File: config.mk
export PLATFORM = asap7
export DESIGN_NAME = text_cell_fetcher_flat
export DESIGN_NICKNAME = d
export VERILOG_FILES = /design/src/rtl/text_screen_pkg.sv /design/src/rtl/text_cell_fetcher_if.sv /design/src/rtl/text_cell_fifo.sv /design/src/rtl/text_cell_fetcher.sv /design/src/flat_wrapper.sv
export SDC_FILE = /design/constraint.sdc
export NUM_CORES = 1
export LEC_CHECK = 0
export ABC_AREA = 1
export BUFFER_PORTS_ARGS = -buffer_cell BUFx2_ASAP7_75t_R
export CAP_MARGIN = 20
export CORE_ASPECT_RATIO = 0.8
export CORE_MARGIN = 1
export CORE_UTILIZATION = 45
export CORNER = TC
export CTS_BUF_LIST = BUFx16f_ASAP7_75t_R
export CTS_CLUSTER_DIAMETER = 5
export DETAILED_ROUTE_END_ITERATION = 8
export GPL_ROUTABILITY_DRIVEN = 0
export GPL_TIMING_DRIVEN = 0
export PLACE_DENSITY = 0.77
export SETUP_SLACK_MARGIN = 2.0
export SLEW_MARGIN = 20
export SYNTH_ARGS = -nofsm -noshare
export SYNTH_HDL_FRONTEND = slang
export SYNTH_SLANG_ARGS = --single-unit
File: constraint.sdc
# times in ps, capacitances in fF
create_clock -name clock -period 490 [get_ports clock]
set_input_delay 49 -clock clock [delete_from_list [all_inputs] [get_ports clock]]
set_output_delay 49 -clock clock [all_outputs]
set_load 1 [all_outputs]
File: src/rtl/text_screen_pkg.sv
// Shared text-screen constants, cell layout and fetcher state encoding.
// Imported by the screen RAM reader, its cell FIFO and its bus interface.
package text_screen_pkg;

    localparam int unsigned SCREEN_COLUMNS    = 80;
    localparam int unsigned SCREEN_ROWS       = 25;
    localparam int unsigned SCREEN_ADDR_WIDTH = 11;

    localparam int unsigned CODEPOINT_LSB = 0;
    localparam int unsigned ATTRIBUTE_LSB = 8;

    typedef struct packed {
        logic [7:0] codePoint;
        logic [7:0] attribute;
        logic [6:0] column;
        logic       last;
    } cell_t;

    typedef enum logic [1:0] {
        StIdle,
        StFetch,
        StDrain
    } fetch_state_e;

    function automatic cell_t make_cell(logic [15:0] word, logic [6:0] column, logic last);
        cell_t c;
        c.codePoint = word[CODEPOINT_LSB +: 8];
        c.attribute = word[ATTRIBUTE_LSB +: 8];
        c.column    = column;
        c.last      = last;
        return c;
    endfunction

endpackage

File: src/rtl/text_cell_fetcher_if.sv
// Screen RAM read port plus the outgoing cell stream of the text cell fetcher.
// master = fetcher side, slave = RAM/pipeline side.
interface text_cell_fetcher_if
    import text_screen_pkg::*;
#(
    parameter int unsigned ADDR_WIDTH = SCREEN_ADDR_WIDTH
) ();

    logic                  ramEnable;
    logic [ADDR_WIDTH-1:0] ramAddress;
    logic [15:0]           ramData;
    logic                  cellValid;
    logic                  cellReady;
    logic [7:0]            cellCodePoint;
    logic [7:0]            cellAttribute;
    logic [6:0]            cellColumn;
    logic                  cellLast;

    modport master (
        output ramEnable,
        output ramAddress,
        input  ramData,
        output cellValid,
        input  cellReady,
        output cellCodePoint,
        output cellAttribute,
        output cellColumn,
        output cellLast
    );

    modport slave (
        input  ramEnable,
        input  ramAddress,
        output ramData,
        input  cellValid,
        output cellReady,
        input  cellCodePoint,
        input  cellAttribute,
        input  cellColumn,
        input  cellLast
    );

endinterface

File: src/rtl/text_cell_fifo.sv
// Two-entry first-word-fall-through cell FIFO with synchronous flush.
// headCell reads as zero while empty so idle outputs stay at their reset values.
module text_cell_fifo
    import text_screen_pkg::*;
(
    input  logic       clock,
    input  logic       reset,
    input  logic       flush,
    input  logic       push,
    input  cell_t      pushCell,
    input  logic       pop,
    output cell_t      headCell,
    output logic [1:0] count
);

    cell_t mem [2];
    logic  wrPtr;
    logic  rdPtr;

    always_ff @(posedge clock) begin
        if (reset) begin
            for (int i = 0; i < 2; i++) begin
                mem[i] <= '0;
            end
            wrPtr <= 1'b0;
            rdPtr <= 1'b0;
            count <= 2'd0;
        end else if (flush) begin
            wrPtr <= 1'b0;
            rdPtr <= 1'b0;
            count <= 2'd0;
        end else begin
            if (push) begin
                mem[wrPtr] <= pushCell;
                wrPtr      <= ~wrPtr;
            end
            if (pop) begin
                rdPtr <= ~rdPtr;
            end
            unique case ({push, pop})
                2'b10:   count <= count + 2'd1;
                2'b01:   count <= count - 2'd1;
                default: count <= count;
            endcase
        end
    end

    assign headCell = (count == 2'd0) ? '0 : mem[rdPtr];

    // Issue pacing must never let a third cell arrive while two are held.
    always_ff @(posedge clock) begin
        if (!reset && !flush) begin
            assert (!(push && !pop && count == 2'd2));
        end
    end

endmodule

File: src/rtl/text_cell_fetcher.sv
// Walks one character row of screen RAM and streams code point, attribute and
// column to the glyph pipeline, pacing reads so backpressure never drops a cell.
module text_cell_fetcher
    import text_screen_pkg::*;
#(
    parameter int unsigned COLUMNS    = SCREEN_COLUMNS,
    parameter int unsigned ROWS       = SCREEN_ROWS,
    parameter int unsigned ADDR_WIDTH = SCREEN_ADDR_WIDTH
) (
    input  logic                clock,
    input  logic                reset,
    input  logic                start,
    input  logic [4:0]          row,
    input  logic                abort,
    output logic                busy,
    text_cell_fetcher_if.master bus
);

    fetch_state_e          state;
    logic [ADDR_WIDTH-1:0] base;
    logic [6:0]            issueCol;
    logic [6:0]            inFlightCol;
    logic                  inFlight;
    logic [1:0]            fifoCount;
    logic [2:0]            committed;
    logic                  pop;
    logic                  issue;
    logic                  drained;
    cell_t                 pushCell;
    cell_t                 headCell;

    assign pop = bus.cellValid & bus.cellReady;

    // Cells already owed to the FIFO; a same-cycle pop frees one slot.
    assign committed = {1'b0, fifoCount} + {2'b00, inFlight};
    assign issue     = (state == StFetch) &&
                       ((committed < 3'd2) || (committed == 3'd2 && pop));
    assign drained   = !inFlight && ((fifoCount == 2'd0) || (fifoCount == 2'd1 && pop));

    assign bus.ramEnable  = issue;
    assign bus.ramAddress = issue ? base + ADDR_WIDTH'(issueCol) : '0;

    always_ff @(posedge clock) begin
        if (reset) begin
            state       <= StIdle;
            busy        <= 1'b0;
            base        <= '0;
            issueCol    <= '0;
            inFlightCol <= '0;
            inFlight    <= 1'b0;
        end else if (abort) begin
            state    <= StIdle;
            busy     <= 1'b0;
            issueCol <= '0;
            inFlight <= 1'b0;
        end else begin
            inFlight <= issue;
            if (issue) begin
                inFlightCol <= issueCol;
            end
            unique case (state)
                StIdle: begin
                    if (start && 32'(row) < ROWS) begin
                        base     <= ADDR_WIDTH'(row) * ADDR_WIDTH'(COLUMNS);
                        issueCol <= '0;
                        busy     <= 1'b1;
                        state    <= StFetch;
                    end
                end
                StFetch: begin
                    if (issue) begin
                        issueCol <= issueCol + 7'd1;
                        if (issueCol == 7'(COLUMNS - 1)) begin
                            state <= StDrain;
                        end
                    end
                end
                StDrain: begin
                    if (drained) begin
                        busy  <= 1'b0;
                        state <= StIdle;
                    end
                end
                default: state <= StIdle;
            endcase
        end
    end

    assign pushCell = make_cell(bus.ramData, inFlightCol, inFlightCol == 7'(COLUMNS - 1));

    text_cell_fifo u_fifo (
        .clock    (clock),
        .reset    (reset),
        .flush    (abort),
        .push     (inFlight),
        .pushCell (pushCell),
        .pop      (pop),
        .headCell (headCell),
        .count    (fifoCount)
    );

    assign bus.cellValid     = (fifoCount != 2'd0);
    assign bus.cellCodePoint = headCell.codePoint;
    assign bus.cellAttribute = headCell.attribute;
    assign bus.cellColumn    = headCell.column;
    assign bus.cellLast      = headCell.last;

endmodule

File: src/flat_wrapper.sv
// flat-port wrapper written by rule: the top's interface ports become plain ports
module text_cell_fetcher_flat import text_screen_pkg::*;
#(
    parameter int unsigned COLUMNS    = SCREEN_COLUMNS,
    parameter int unsigned ROWS       = SCREEN_ROWS,
    parameter int unsigned ADDR_WIDTH = SCREEN_ADDR_WIDTH
)
  (clock, reset, start, row, abort, busy, bus_ramEnable, bus_ramAddress, bus_ramData, bus_cellValid, bus_cellReady, bus_cellCodePoint, bus_cellAttribute, bus_cellColumn, bus_cellLast);
  text_cell_fetcher_if #(.ADDR_WIDTH(ADDR_WIDTH)) bus_i ();
  input  logic clock;
  input  logic reset;
  input  logic start;
  input  logic [4:0] row;
  input  logic abort;
  output logic busy;
  output wire logic [$bits(bus_i.ramEnable)-1:0] bus_ramEnable;
  output wire logic [$bits(bus_i.ramAddress)-1:0] bus_ramAddress;
  input wire logic [$bits(bus_i.ramData)-1:0] bus_ramData;
  output wire logic [$bits(bus_i.cellValid)-1:0] bus_cellValid;
  input wire logic [$bits(bus_i.cellReady)-1:0] bus_cellReady;
  output wire logic [$bits(bus_i.cellCodePoint)-1:0] bus_cellCodePoint;
  output wire logic [$bits(bus_i.cellAttribute)-1:0] bus_cellAttribute;
  output wire logic [$bits(bus_i.cellColumn)-1:0] bus_cellColumn;
  output wire logic [$bits(bus_i.cellLast)-1:0] bus_cellLast;
  assign bus_ramEnable = bus_i.ramEnable;
  assign bus_ramAddress = bus_i.ramAddress;
  assign bus_i.ramData = bus_ramData;
  assign bus_cellValid = bus_i.cellValid;
  assign bus_i.cellReady = bus_cellReady;
  assign bus_cellCodePoint = bus_i.cellCodePoint;
  assign bus_cellAttribute = bus_i.cellAttribute;
  assign bus_cellColumn = bus_i.cellColumn;
  assign bus_cellLast = bus_i.cellLast;
  text_cell_fetcher #(.COLUMNS(COLUMNS), .ROWS(ROWS), .ADDR_WIDTH(ADDR_WIDTH)) u_core (.clock(clock), .reset(reset), .start(start), .row(row), .abort(abort), .busy(busy), .bus(bus_i));
endmodule
==> results.ini, run 1 <==
[sta]
slew_headroom_pct=72.5
rsz0062_at_grt=no
setup_tns_ps=0
final-hold-violation-count=0
drv_slew=0
fin_skew_ps=3.17
layout_worst_path_cycle_share_pct=70.3
final-setup-viol-count=0
worstMarginPinSlew_ps=88.1
period_minus_slack_ps=344
fmax_ghz=2.91
timing.hold.ws_ps=27.5

[routing]
dr.pass1.iters=4
drc=0
detail-route-antenna-nets=0
drtIter0Drc=80
wire_per_inst_um=1.83
vias_per_cell=6.89
vias=4233
routed_wl_um=1120

[floorplan]
die_y_um=12.1
die-area_sq_um=178
ios=64
fp-row-count=37
core_sq_um=126
fp.dieW_um=14.7
start_util_pct=45.8

[finish]
register_area_sq_um=22.7
nNetsFinal=563
diodes=0
syn_to_final_growth_pct=18.0
drive_above_1_share_pct=29.8
multi_input_area_sq_um=29.1
n_fill_cell=629

[clocking]
postCtsSetupRepairBufs=0
clock_latency_ps=47
root_buffer=BUFx16f
tritoncts=built
cts_resized=0
numClockSinks=78
h-tree-depth=3
holdBufCountCts=0
cts_made_buffers=9
clk_pin_slew_worst_paths_ps=11
cts_buffer_depth=2

[critical_path]
end_kind=output port
worstPathMaxFanout=10
critical_path_arrival_ps=295
regToRegSetupSlack_ps=199
critPathCapture=bus_ramAddress[5]
path_cells=NOR2x1 -> NAND2x2 -> NAND3x2 -> INVx3 -> AND2x2 -> BUFx2
cp-startpoint=u_core.u_fifo.count[0]$_SDFFE_PP0P_
slowest_stage=DFFHQNx1
cp_slowest_stage_delay_ps=70
r2r_cells=7
cp-start-kind=flip-flop
path_class=flip-flop to output port
rr_startpoint=u_core.u_fifo.count[0]$_SDFFE_PP0P_
crit_required_ps=441
r2r_end=u_core.inFlightCol[5]$_SDFFE_PP0P_

[outcome]
status=complete, no violations

[synth]
yosysTopAreaCellShare_pct=39.3
synthesis.area_sq_um=57.8
synth-seq-area-share_pct=39.3
syn_inst=464
synth_top_cell_by_area=DFFHQNx1
synthTopCellsByArea=DFFHQNx1 39%, AO32x1 9.7%, NAND2x1 9.5%
ys_ff_latch=78
synth_commonest_cells=86 x INVx1, 78 x DFFHQNx1, 63 x NAND2x1
synthArstFlopShare_pct=0
syn-num-nets=492
syn_avg_cell_area_sq_um=0.125
ys.flop_type=DFFHQNx1
yosysWarnings=1
yosysMostFrequentCell=INVx1
synth_cell_types=29

[power]
irDropWorstVdd_mv=2.75
p_leak_nw=63.6
p_per_area_nw_per_um2=6860

[grt]
grt_max_degree=14
gr-total-overflow=0
grt_pass1_wl_um=1860
grt.total_usage_pct=7.96
grt_pass1_vias=4089

[min_path]
min_path_cells=2
hold_class=primary input to flip-flop

[placement]
dp_hpwl_um=834
portBuffers=60

[run]
maxCapViolations=0

[report_power, final]
| group | switching [mW] | internal [mW] |
|---|---|---|
| Clock | 0.0825 | 0.157 |
| Sequential | 0.00194 | 0.193 |
| Combinational | 0.0205 | 0.0128 |
[cell families (layout without fill, tap and decap cells)]
logic type	count (synthesis)	in the layout	share of synthesized area, %
AO/OA/AOI/OAI	131	131	26.0
AND/OR/NAND/NOR	129	129	21.5
buffers and inverters	116	192	10.3
flip-flops	78	78	39.3
XOR/XNOR	8	8	2.22
adder cells (fa/ha/maj)	2	2	0.706
[routing by layer]
layer	up-vias	global-route usage (%)	routed length (um)	share of wire (%)
M6	0	0	0	0
M4	40	2.94	117	10
M7	-	0	0	0
M1	1693	-	-	-
M5	0	2.04	30	2.7
M2	2261	19.1	444	40
M3	239	15.0	528	47
[area by class of cell]
class                           instances  area share (%)
Clock buffer                           11            5.17
Tap cell                               74            3.16
Timing Repair Buffer                   60            6.41
Sequential cell                        78            33.3
Buffer                                 26            2.82
Clock inverter                          5           0.491
Multi-Input combinational cell        270            42.7
Inverter                               90            5.90
[worst max-delay path, delay by kind of cell (launching register included)]
family                 cells  cell delay, ps
DFF                        1              70
buffers and inverters      2              50
and+or+nand+nor            4             126
[cell usage in the layout (no fill, tap or decap), types with 4 or more instances in the layout]
master,count
OAI21x1,7
NOR2x1,32
BUFx16f,11
OA211x2,25
NAND3x1,5
NAND2x1,63
NOR2x2,4
OA21x2,9
AND3x1,10
BUFx2,84
XOR2x2,5
DFFHQNx1,78
INVx1,88
AO32x1,48
AO21x1,9
AOI21x1,31
AND2x2,5
INVx3,4
[sequential cells by signal (all words and copies together) (netlist names), named ones only]
register and flops:
u_core.inFlightCol 7, u_core.state 2, u_core.issueCol 7, u_core.u_fifo.wrPtr 1
u_core.base 7, u_core.inFlight 1, u_core.u_fifo.count 2, u_core.u_fifo.rdPtr 1
u_core.u_fifo.mem 48, u_core.busy 1
[worst min path at each step]
stage                                      startpoint                                      to  slack (ps)
final                                  bus_ramData[1]  u_core.u_fifo.mem[1][17]$_SDFFCE_PN0P_          27
after floorplan           u_core.base[9]$_SDFFE_PP0P_             u_core.base[9]$_SDFFE_PP0P_          51
after global placement    u_core.base[9]$_SDFFE_PP0P_             u_core.base[9]$_SDFFE_PP0P_          53
after detailed placement  u_core.base[9]$_SDFFE_PP0P_             u_core.base[9]$_SDFFE_PP0P_          54
after CTS                             bus_ramData[13]  u_core.u_fifo.mem[1][13]$_SDFFCE_PN0P_          27
after global routing                  bus_ramData[11]  u_core.u_fifo.mem[1][11]$_SDFFCE_PN0P_          26
[metrics by stage]
stage	instances	area [sq um]	power [mW]	setup WS [ps]	utilization [%]
after floorplan	464	57.8	0.225	228	-
after global placement	598	64.4	0.233	201	51.0
after detailed placement	598	64.4	0.233	198	51.0
after CTS	614	68.2	0.469	146	54.1
after global routing	614	68.2	0.479	134	54.1
final	614	68.2	0.468	146	54.1
Note: power is estimated with default switching activity, not from simulation.
==> inputs of run 2 (changes only) <==
- ABC_AREA: 1 -> 0
- PLACE_DENSITY: 0.77 -> 0.79
- clock period: 490 -> 280 ps (I/O delays scaled with it)
==> results.ini, run 2 <==
[clocking]
cts_buffer_depth=2  ; unchanged
cts_made_buffers=9  ; unchanged
h-tree-depth=3  ; unchanged
numClockSinks=78  ; unchanged
tritoncts=built
clock_latency_ps=48  ; about the same
root_buffer=BUFx16f
clk_pin_slew_worst_paths_ps=14  ; +3 ps

[synth]
syn-num-nets=467  ; -5.1%
synthTopCellsByArea=DFFHQNx1 40%, OA211x2 8.1%, OAI21x1 8.1%
yosysMostFrequentCell=DFFHQNx1
syn_inst=439  ; -5.4%
ys_ff_latch=78  ; unchanged
yosysTopAreaCellShare_pct=39.7  ; +0.35 points
synth_top_cell_by_area=DFFHQNx1
yosysWarnings=1  ; unchanged
syn_avg_cell_area_sq_um=0.131  ; +4.8%
synth_cell_types=26  ; -10%
synthArstFlopShare_pct=0  ; unchanged
ys.flop_type=DFFHQNx1
synth_commonest_cells=78 x DFFHQNx1, 44 x NAND2x1, 43 x OA21x2
synthesis.area_sq_um=57.3  ; -0.88%
synth-seq-area-share_pct=39.7  ; +0.35 points

[grt]
gr-total-overflow=0  ; unchanged
grt_max_degree=14  ; unchanged
grt.total_usage_pct=8.04  ; +0.083 points
grt_pass1_wl_um=1820  ; -1.7%
grt_pass1_vias=3940  ; -3.6%

[finish]
final_common_cell=BUFx2
mostFrequentLayoutCells=81 x BUFx2, 76 x DFFHQNx1, 43 x OA21x2, 43 x NAND2x1
n_fill_cell=609  ; -3.2%
nNetsFinal=551  ; -2.1%
diodes=0  ; unchanged
final_util_pct=55.3  ; +1.3 points
drive_above_1_share_pct=46.2  ; +16 points
syn_to_final_growth_pct=21.3
finalNonFillerCells=602  ; -2.0%
top_register=u_core.u_fifo.mem
largest_reg_flops=48  ; unchanged

[routing]
wire_per_inst_um=1.91  ; +4.4%
vias_per_cell=7.07  ; +2.6%
vias=4259  ; +0.61%
drc=0  ; unchanged
routed_wl_um=1150  ; +2.4%
dr.pass1.iters=4  ; unchanged
detail-route-antenna-nets=0  ; unchanged
drtIter0Drc=129  ; +61%

[critical_path]
rr_startpoint=u_core.inFlight$_SDFF_PP0_
end_kind=output port
crit_required_ps=252  ; -189 ps
cp-start-kind=flip-flop
r2r_end=u_core.issueCol[1]$_SDFFE_PP0P_
path_class=flip-flop to output port
r2r_cells=8  ; +1
critical_path_arrival_ps=285  ; -10 ps
regToRegSetupSlack_ps=23  ; -177 ps
critPathCapture=bus_ramAddress[6]
worstPathMaxFanout=4  ; -6
cp-startpoint=u_core.issueCol[4]$_SDFFE_PP0P_

[sta]
slew_headroom_pct=73.0  ; +0.55 points
final-hold-violation-count=0  ; unchanged
fin_skew_ps=3.68  ; +0.510 ps
layout_worst_path_cycle_share_pct=112
rsz0062_at_grt=yes
setup_slack_ps=-32.9  ; -179 ps
drv_slew=0  ; unchanged
fmax_ghz=3.20
worstMarginPinSlew_ps=86.4  ; -1.76 ps
period_minus_slack_ps=313
final-setup-viol-count=5  ; +5

[min_path]
hold_class=primary input to flip-flop
min_from=bus_ramData[3]

[run]
maxCapViolations=0  ; unchanged

[power]
p_leak_nw=75.0  ; +18%
irDropWorstVdd_mv=3.71  ; +35%
p_per_area_nw_per_um2=12500  ; +83%

[floorplan]
fp-row-count=37  ; unchanged
start_util_pct=45.6  ; -0.21 points
core_sq_um=126  ; -0.43%
fp.dieW_um=14.6  ; -0.38%
die-area_sq_um=177  ; -0.75%
die_y_um=12.1  ; -0.37%
ios=64  ; unchanged

[placement]
place_ws_ps=3.98  ; -194 ps
dp_cells=575  ; -3.8%
dp_hpwl_um=860  ; +3.1%
portBuffers=62  ; +3.3%

[outcome]
violations=setup timing
status=complete, but fails checks

==> run 2: cell types whose count changed after synthesis, moves of 6 or more <==
cell     delta
AO32x1     -47
AND3x1      +6
OA21x2     +34
AOI21x1    -27
AO21x1     +12
NOR2x1     -27
OAI21x1    +33
XNOR2x2     +6
OR3x1      +25
INVx1      -46
AND2x2     +13
NAND2x1    -19
OA211x2    +15
==> run 2: through the flow <==
step	setup TNS (ps)	hold slack (ps)	power (mW)	instance area [sq um]
2_1_floorplan	0	38.8	0.399	57.3
3_3_place_gp	0	56.9	0.413	64.0
3_5_place_dp	0	57.1	0.414	64.0
4_1_cts	-86.6	5.11	0.873	69.1
5_1_grt	-122	5.21	0.889	69.6
6_report	-79.1	5.84	0.873	69.6
==> run 2: final cells by class <==
cell class              instances  area, sq um  area share, %
inverters                      40         1.76           2.54
clock buffers                  13         4.17           5.99
repair buffers                 73         5.55           7.99
multi-input cells             289         30.2           43.5
well taps                      74         2.16           3.10
plain buffers                  32         2.74           3.94
flip-flops and latches         78         22.8           32.7
clock inverters                 3        0.160          0.231
==> run 2: logic make-up (layout without fill, tap and decap cells) <==
| logic type | count (synthesis) | count (layout) | synth area share [%] |
|---|---|---|---|
| buf+inv | 72 | 161 | 7.68 |
| fa+ha+maj | 2 | 2 | 0.712 |
| compound gates | 154 | 154 | 29.6 |
| simple gates | 119 | 119 | 18.4 |
| flops | 78 | 78 | 39.7 |
| xor+xnor | 14 | 14 | 3.92 |
==> run 2: worst min-delay path by stage <==
stage	to	slack, ps	cells past startpoint
4_1_cts	u_core.u_fifo.mem[0][10]$_SDFFCE_PN0P_	5	2
6_report	u_core.u_fifo.mem[0][19]$_SDFFCE_PN0P_	6	2
5_1_grt	u_core.u_fifo.mem[1][9]$_SDFFCE_PN0P_	5	2
3_5_place_dp	u_core.u_fifo.mem[0][10]$_SDFFCE_PN0P_	57	2
3_3_place_gp	u_core.u_fifo.mem[1][9]$_SDFFCE_PN0P_	57	2
2_1_floorplan	u_core.u_fifo.mem[1][10]$_SDFFCE_PN0P_	39	1
==> run 2: where the power goes <==
part           internal (mW)  leakage, nW  switching [mW]
registers              0.341         17.2         0.00671
clock network          0.319         6.78           0.146
logic                 0.0300         51.0          0.0296
==> run 2: routing by layer <==
metal / routed length (um) / GRT usage, % / vias up / share of wire (%)
M4: 118 / 2.96 / 45 / 10
M1: - / - / 1667 / -
M2: 453 / 18.3 / 2274 / 39
M5: 45 / 3.07 / 0 / 3.9
M3: 530 / 15.2 / 273 / 46
M7: 0 / 0 / - / 0
M6: 0 / 0 / 0 / 0
==> run 2: worst max-delay path, cell delays in order (launching register included) <==
cell	delay [ps]
DFFHQNx1	51
BUFx6f	22
OR2x2	25
FAx1	24
XNOR2x2	42
XNOR2x2	29
AND3x1	25
BUFx3	18
==> run 2: repair_timing <==
action                                  CTS  global route
setup buffers                             6             5
hold buffers                              0             0
gates resized for setup                  11             1
pin swaps                                 6             6
endpoints found under the setup margin   30            31
==> inputs of run 3 (changes only) <==
- CELL_PAD_IN_SITES_DETAIL_PLACEMENT: default -> 1
- CELL_PAD_IN_SITES_GLOBAL_PLACEMENT: default -> 1
- CORE_UTILIZATION: 45 -> 41
- PLACE_DENSITY: 0.79 -> 0.88
- SLEW_MARGIN: 20 -> 30
==> results.ini, run 3 (synthesis gave the netlist of run 2 again) <==
[grt]
grt_max_degree=14  ; unchanged
grt_pass1_vias=4185  ; +6.2%
grt.total_usage_pct=8.45  ; +0.41 points
grt_pass1_wl_um=2090  ; +14%
gr-total-overflow=0  ; unchanged

[routing]
detail-route-antenna-nets=0  ; unchanged
drtIter0Drc=59  ; -54%
vias_per_cell=7.02  ; -0.78%
dr.pass1.iters=3  ; -1
wire_per_inst_um=2.17  ; +14%
drc=0  ; unchanged
routed_wl_um=1320  ; +15%
vias=4261  ; +0.047%

[clocking]
tritoncts=built
h-tree-depth=3  ; unchanged
clock_latency_ps=48  ; about the same
root_buffer=BUFx16f
cts_buffer_depth=2  ; unchanged
cts_made_buffers=9  ; unchanged
clk_pin_slew_worst_paths_ps=12  ; -2 ps
holdBufCountCts=0  ; unchanged
numClockSinks=78  ; unchanged

[power]
p_comb_share_pct=7.1  ; +0.3 points
p_leak_nw=75.7  ; +0.85%
p_sw_mw=0.183  ; +0.28%
irDropWorstVdd_mv=4.64  ; +25%
p_per_area_nw_per_um2=12200  ; -2.8%
p_int_mw=0.667  ; -3.3%
swShare_pct=21.6  ; +0.61 points
seq_power_share_pct=40.9  ; +1.1 points
clockPowerShare_pct=52.0  ; -1.4 points
totalPowerFinal_mw=0.850  ; -2.6%

[placement]
dpl_cell_area_sq_um=64.1  ; about the same
dp_cells=577  ; +0.35%
portBuffers=62  ; unchanged
place_ws_ps=2.55  ; -1.44 ps
dp_hpwl_um=966  ; +12%

[sta]
fmax_ghz=3.17  ; -0.70%
fin_skew_ps=3.84  ; +0.160 ps
rsz0062_at_grt=yes
timing.hold.ws_ps=6.16  ; +0.318 ps
worstMarginPinSlew_ps=91.2  ; +4.84 ps
final-hold-violation-count=0  ; unchanged
slew_headroom_pct=71.5  ; -1.5 points
period_minus_slack_ps=315  ; +2.20 ps
layout_worst_path_cycle_share_pct=113  ; +0.79 points
setup_slack_ps=-35.1  ; -2.20 ps
final-setup-viol-count=5  ; unchanged
drv_slew=0  ; unchanged

[critical_path]
worstPathMaxFanout=4  ; unchanged
critical_path_arrival_ps=287  ; +2 ps
cp-start-kind=flip-flop
end_kind=output port
path_class=flip-flop to output port
crit_required_ps=252  ; about the same

[finish]
n_fill_cell=908  ; +49%
finalNonFillerCells=607  ; +0.83%
nNetsFinal=554  ; +0.54%
mostFrequentLayoutCells=79 x BUFx2, 76 x DFFHQNx1, 43 x OA21x2, 43 x NAND2x1
multi_input_area_sq_um=30.2  ; unchanged
register_area_sq_um=22.8  ; unchanged
final_common_cell=BUFx2
diodes=0  ; unchanged
syn_to_final_growth_pct=21.7
stdcell_area_sq_um=69.8  ; +0.27%
top_register=u_core.u_fifo.mem
largest_reg_flops=48  ; unchanged
drive_above_1_share_pct=46.5  ; +0.30 points

[run]
maxCapViolations=0  ; unchanged

[floorplan]
core_sq_um=135  ; +7.6%
die_y_um=12.6  ; +4.0%
ios=64  ; unchanged
fp-row-count=38  ; +2.7%
start_util_pct=42.4  ; -3.2 points
fp.dieW_um=15.2  ; +4.1%
die-area_sq_um=191  ; +8.3%

[outcome]
status=complete, but fails checks
violations=setup timing

[min_path]
hold_class=primary input to flip-flop

==> run 3: cell types whose count changed in the layout (fill, tap and decap cells not counted) <==
cell,previous run,this run
BUFx16f,13,12
BUFx2,81,79
BUFx3,19,22
BUFx4f,0,1
BUFx6f,5,6
INVx3,0,1
==> run 3: critical path, stage by stage (launching register included) <==
cell and delay (ps):
DFFHQNx1 54, BUFx6f 23, OR2x2 25, FAx1 25, XNOR2x2 42, XNOR2x2 28, AND3x1 24, BUFx3 18
==> run 3: area by class of cell <==
cell class | instances | share of cell area, %
Buffer | 32 | 4.10
Inverter | 40 | 2.53
Clock buffer | 12 | 5.52
Multi-Input combinational cell | 289 | 43.4
Sequential cell | 78 | 32.7
Clock inverter | 4 | 0.334
Tap cell | 76 | 3.18
Timing Repair Buffer | 76 | 8.34
==> run 3: power groups by stage <==
stage / combinational (mW) / clock [mW] / sequential (mW)
floorplan: 0.0437 / 0 / 0.355
finish: 0.0605 / 0.442 / 0.348
CTS: 0.0599 / 0.444 / 0.348
detailed placement: 0.0590 / 0 / 0.356
global placement: 0.0580 / 0 / 0.356
global route: 0.0637 / 0.455 / 0.348
==> run 3: path summary, 6_finish.rpt <==
| check | from | endpoint | slack, ps | depth (start not counted) |
|---|---|---|---|---|
| min | bus_ramData[11] | u_core.u_fifo.mem[1][11]$_SDFFCE_PN0P_ | 6 | 2 |
| max | u_core.issueCol[4]$_SDFFE_PP0P_ | bus_ramAddress[6] | -35 | 7 |
| max reg2reg | u_core.state[1]$_SDFFE_PP0P_ | u_core.base[10]$_SDFFE_PP0P_ | 22 | 6 |
| min reg2reg | u_core.inFlightCol[4]$_SDFFE_PP0P_ | u_core.u_fifo.mem[0][5]$_SDFFCE_PN0P_ | 60 | 1 |
==> run 3: layer usage <==
layer  track usage (%)  vias up  share of wire [%]  wire (um)
M1                   -     1673                  -          -
M2                18.8     2325                 39        512
M3                16.9      215                 49        644
M4                2.91       48                8.6        113
M5                2.61        0                3.5         46
M6                   0        0                  0          0
M7                   0        -                  0          0
==> run 3: stage by stage <==
stage               util (%)  TNS, ps
finish                  51.6    -92.8
global route            51.6     -133
CTS                     51.0    -89.6
detailed placement      47.4        0
global placement        47.4        0
floorplan                  -        0
==> run 3: timing repair <==
item,in CTS,in global routing
endpoints found under the setup margin,31,27
setup buffers,6,8
endpoints found under the hold margin,0,0
gates resized for setup,12,5
pin swaps,6,2
cloned,0,0
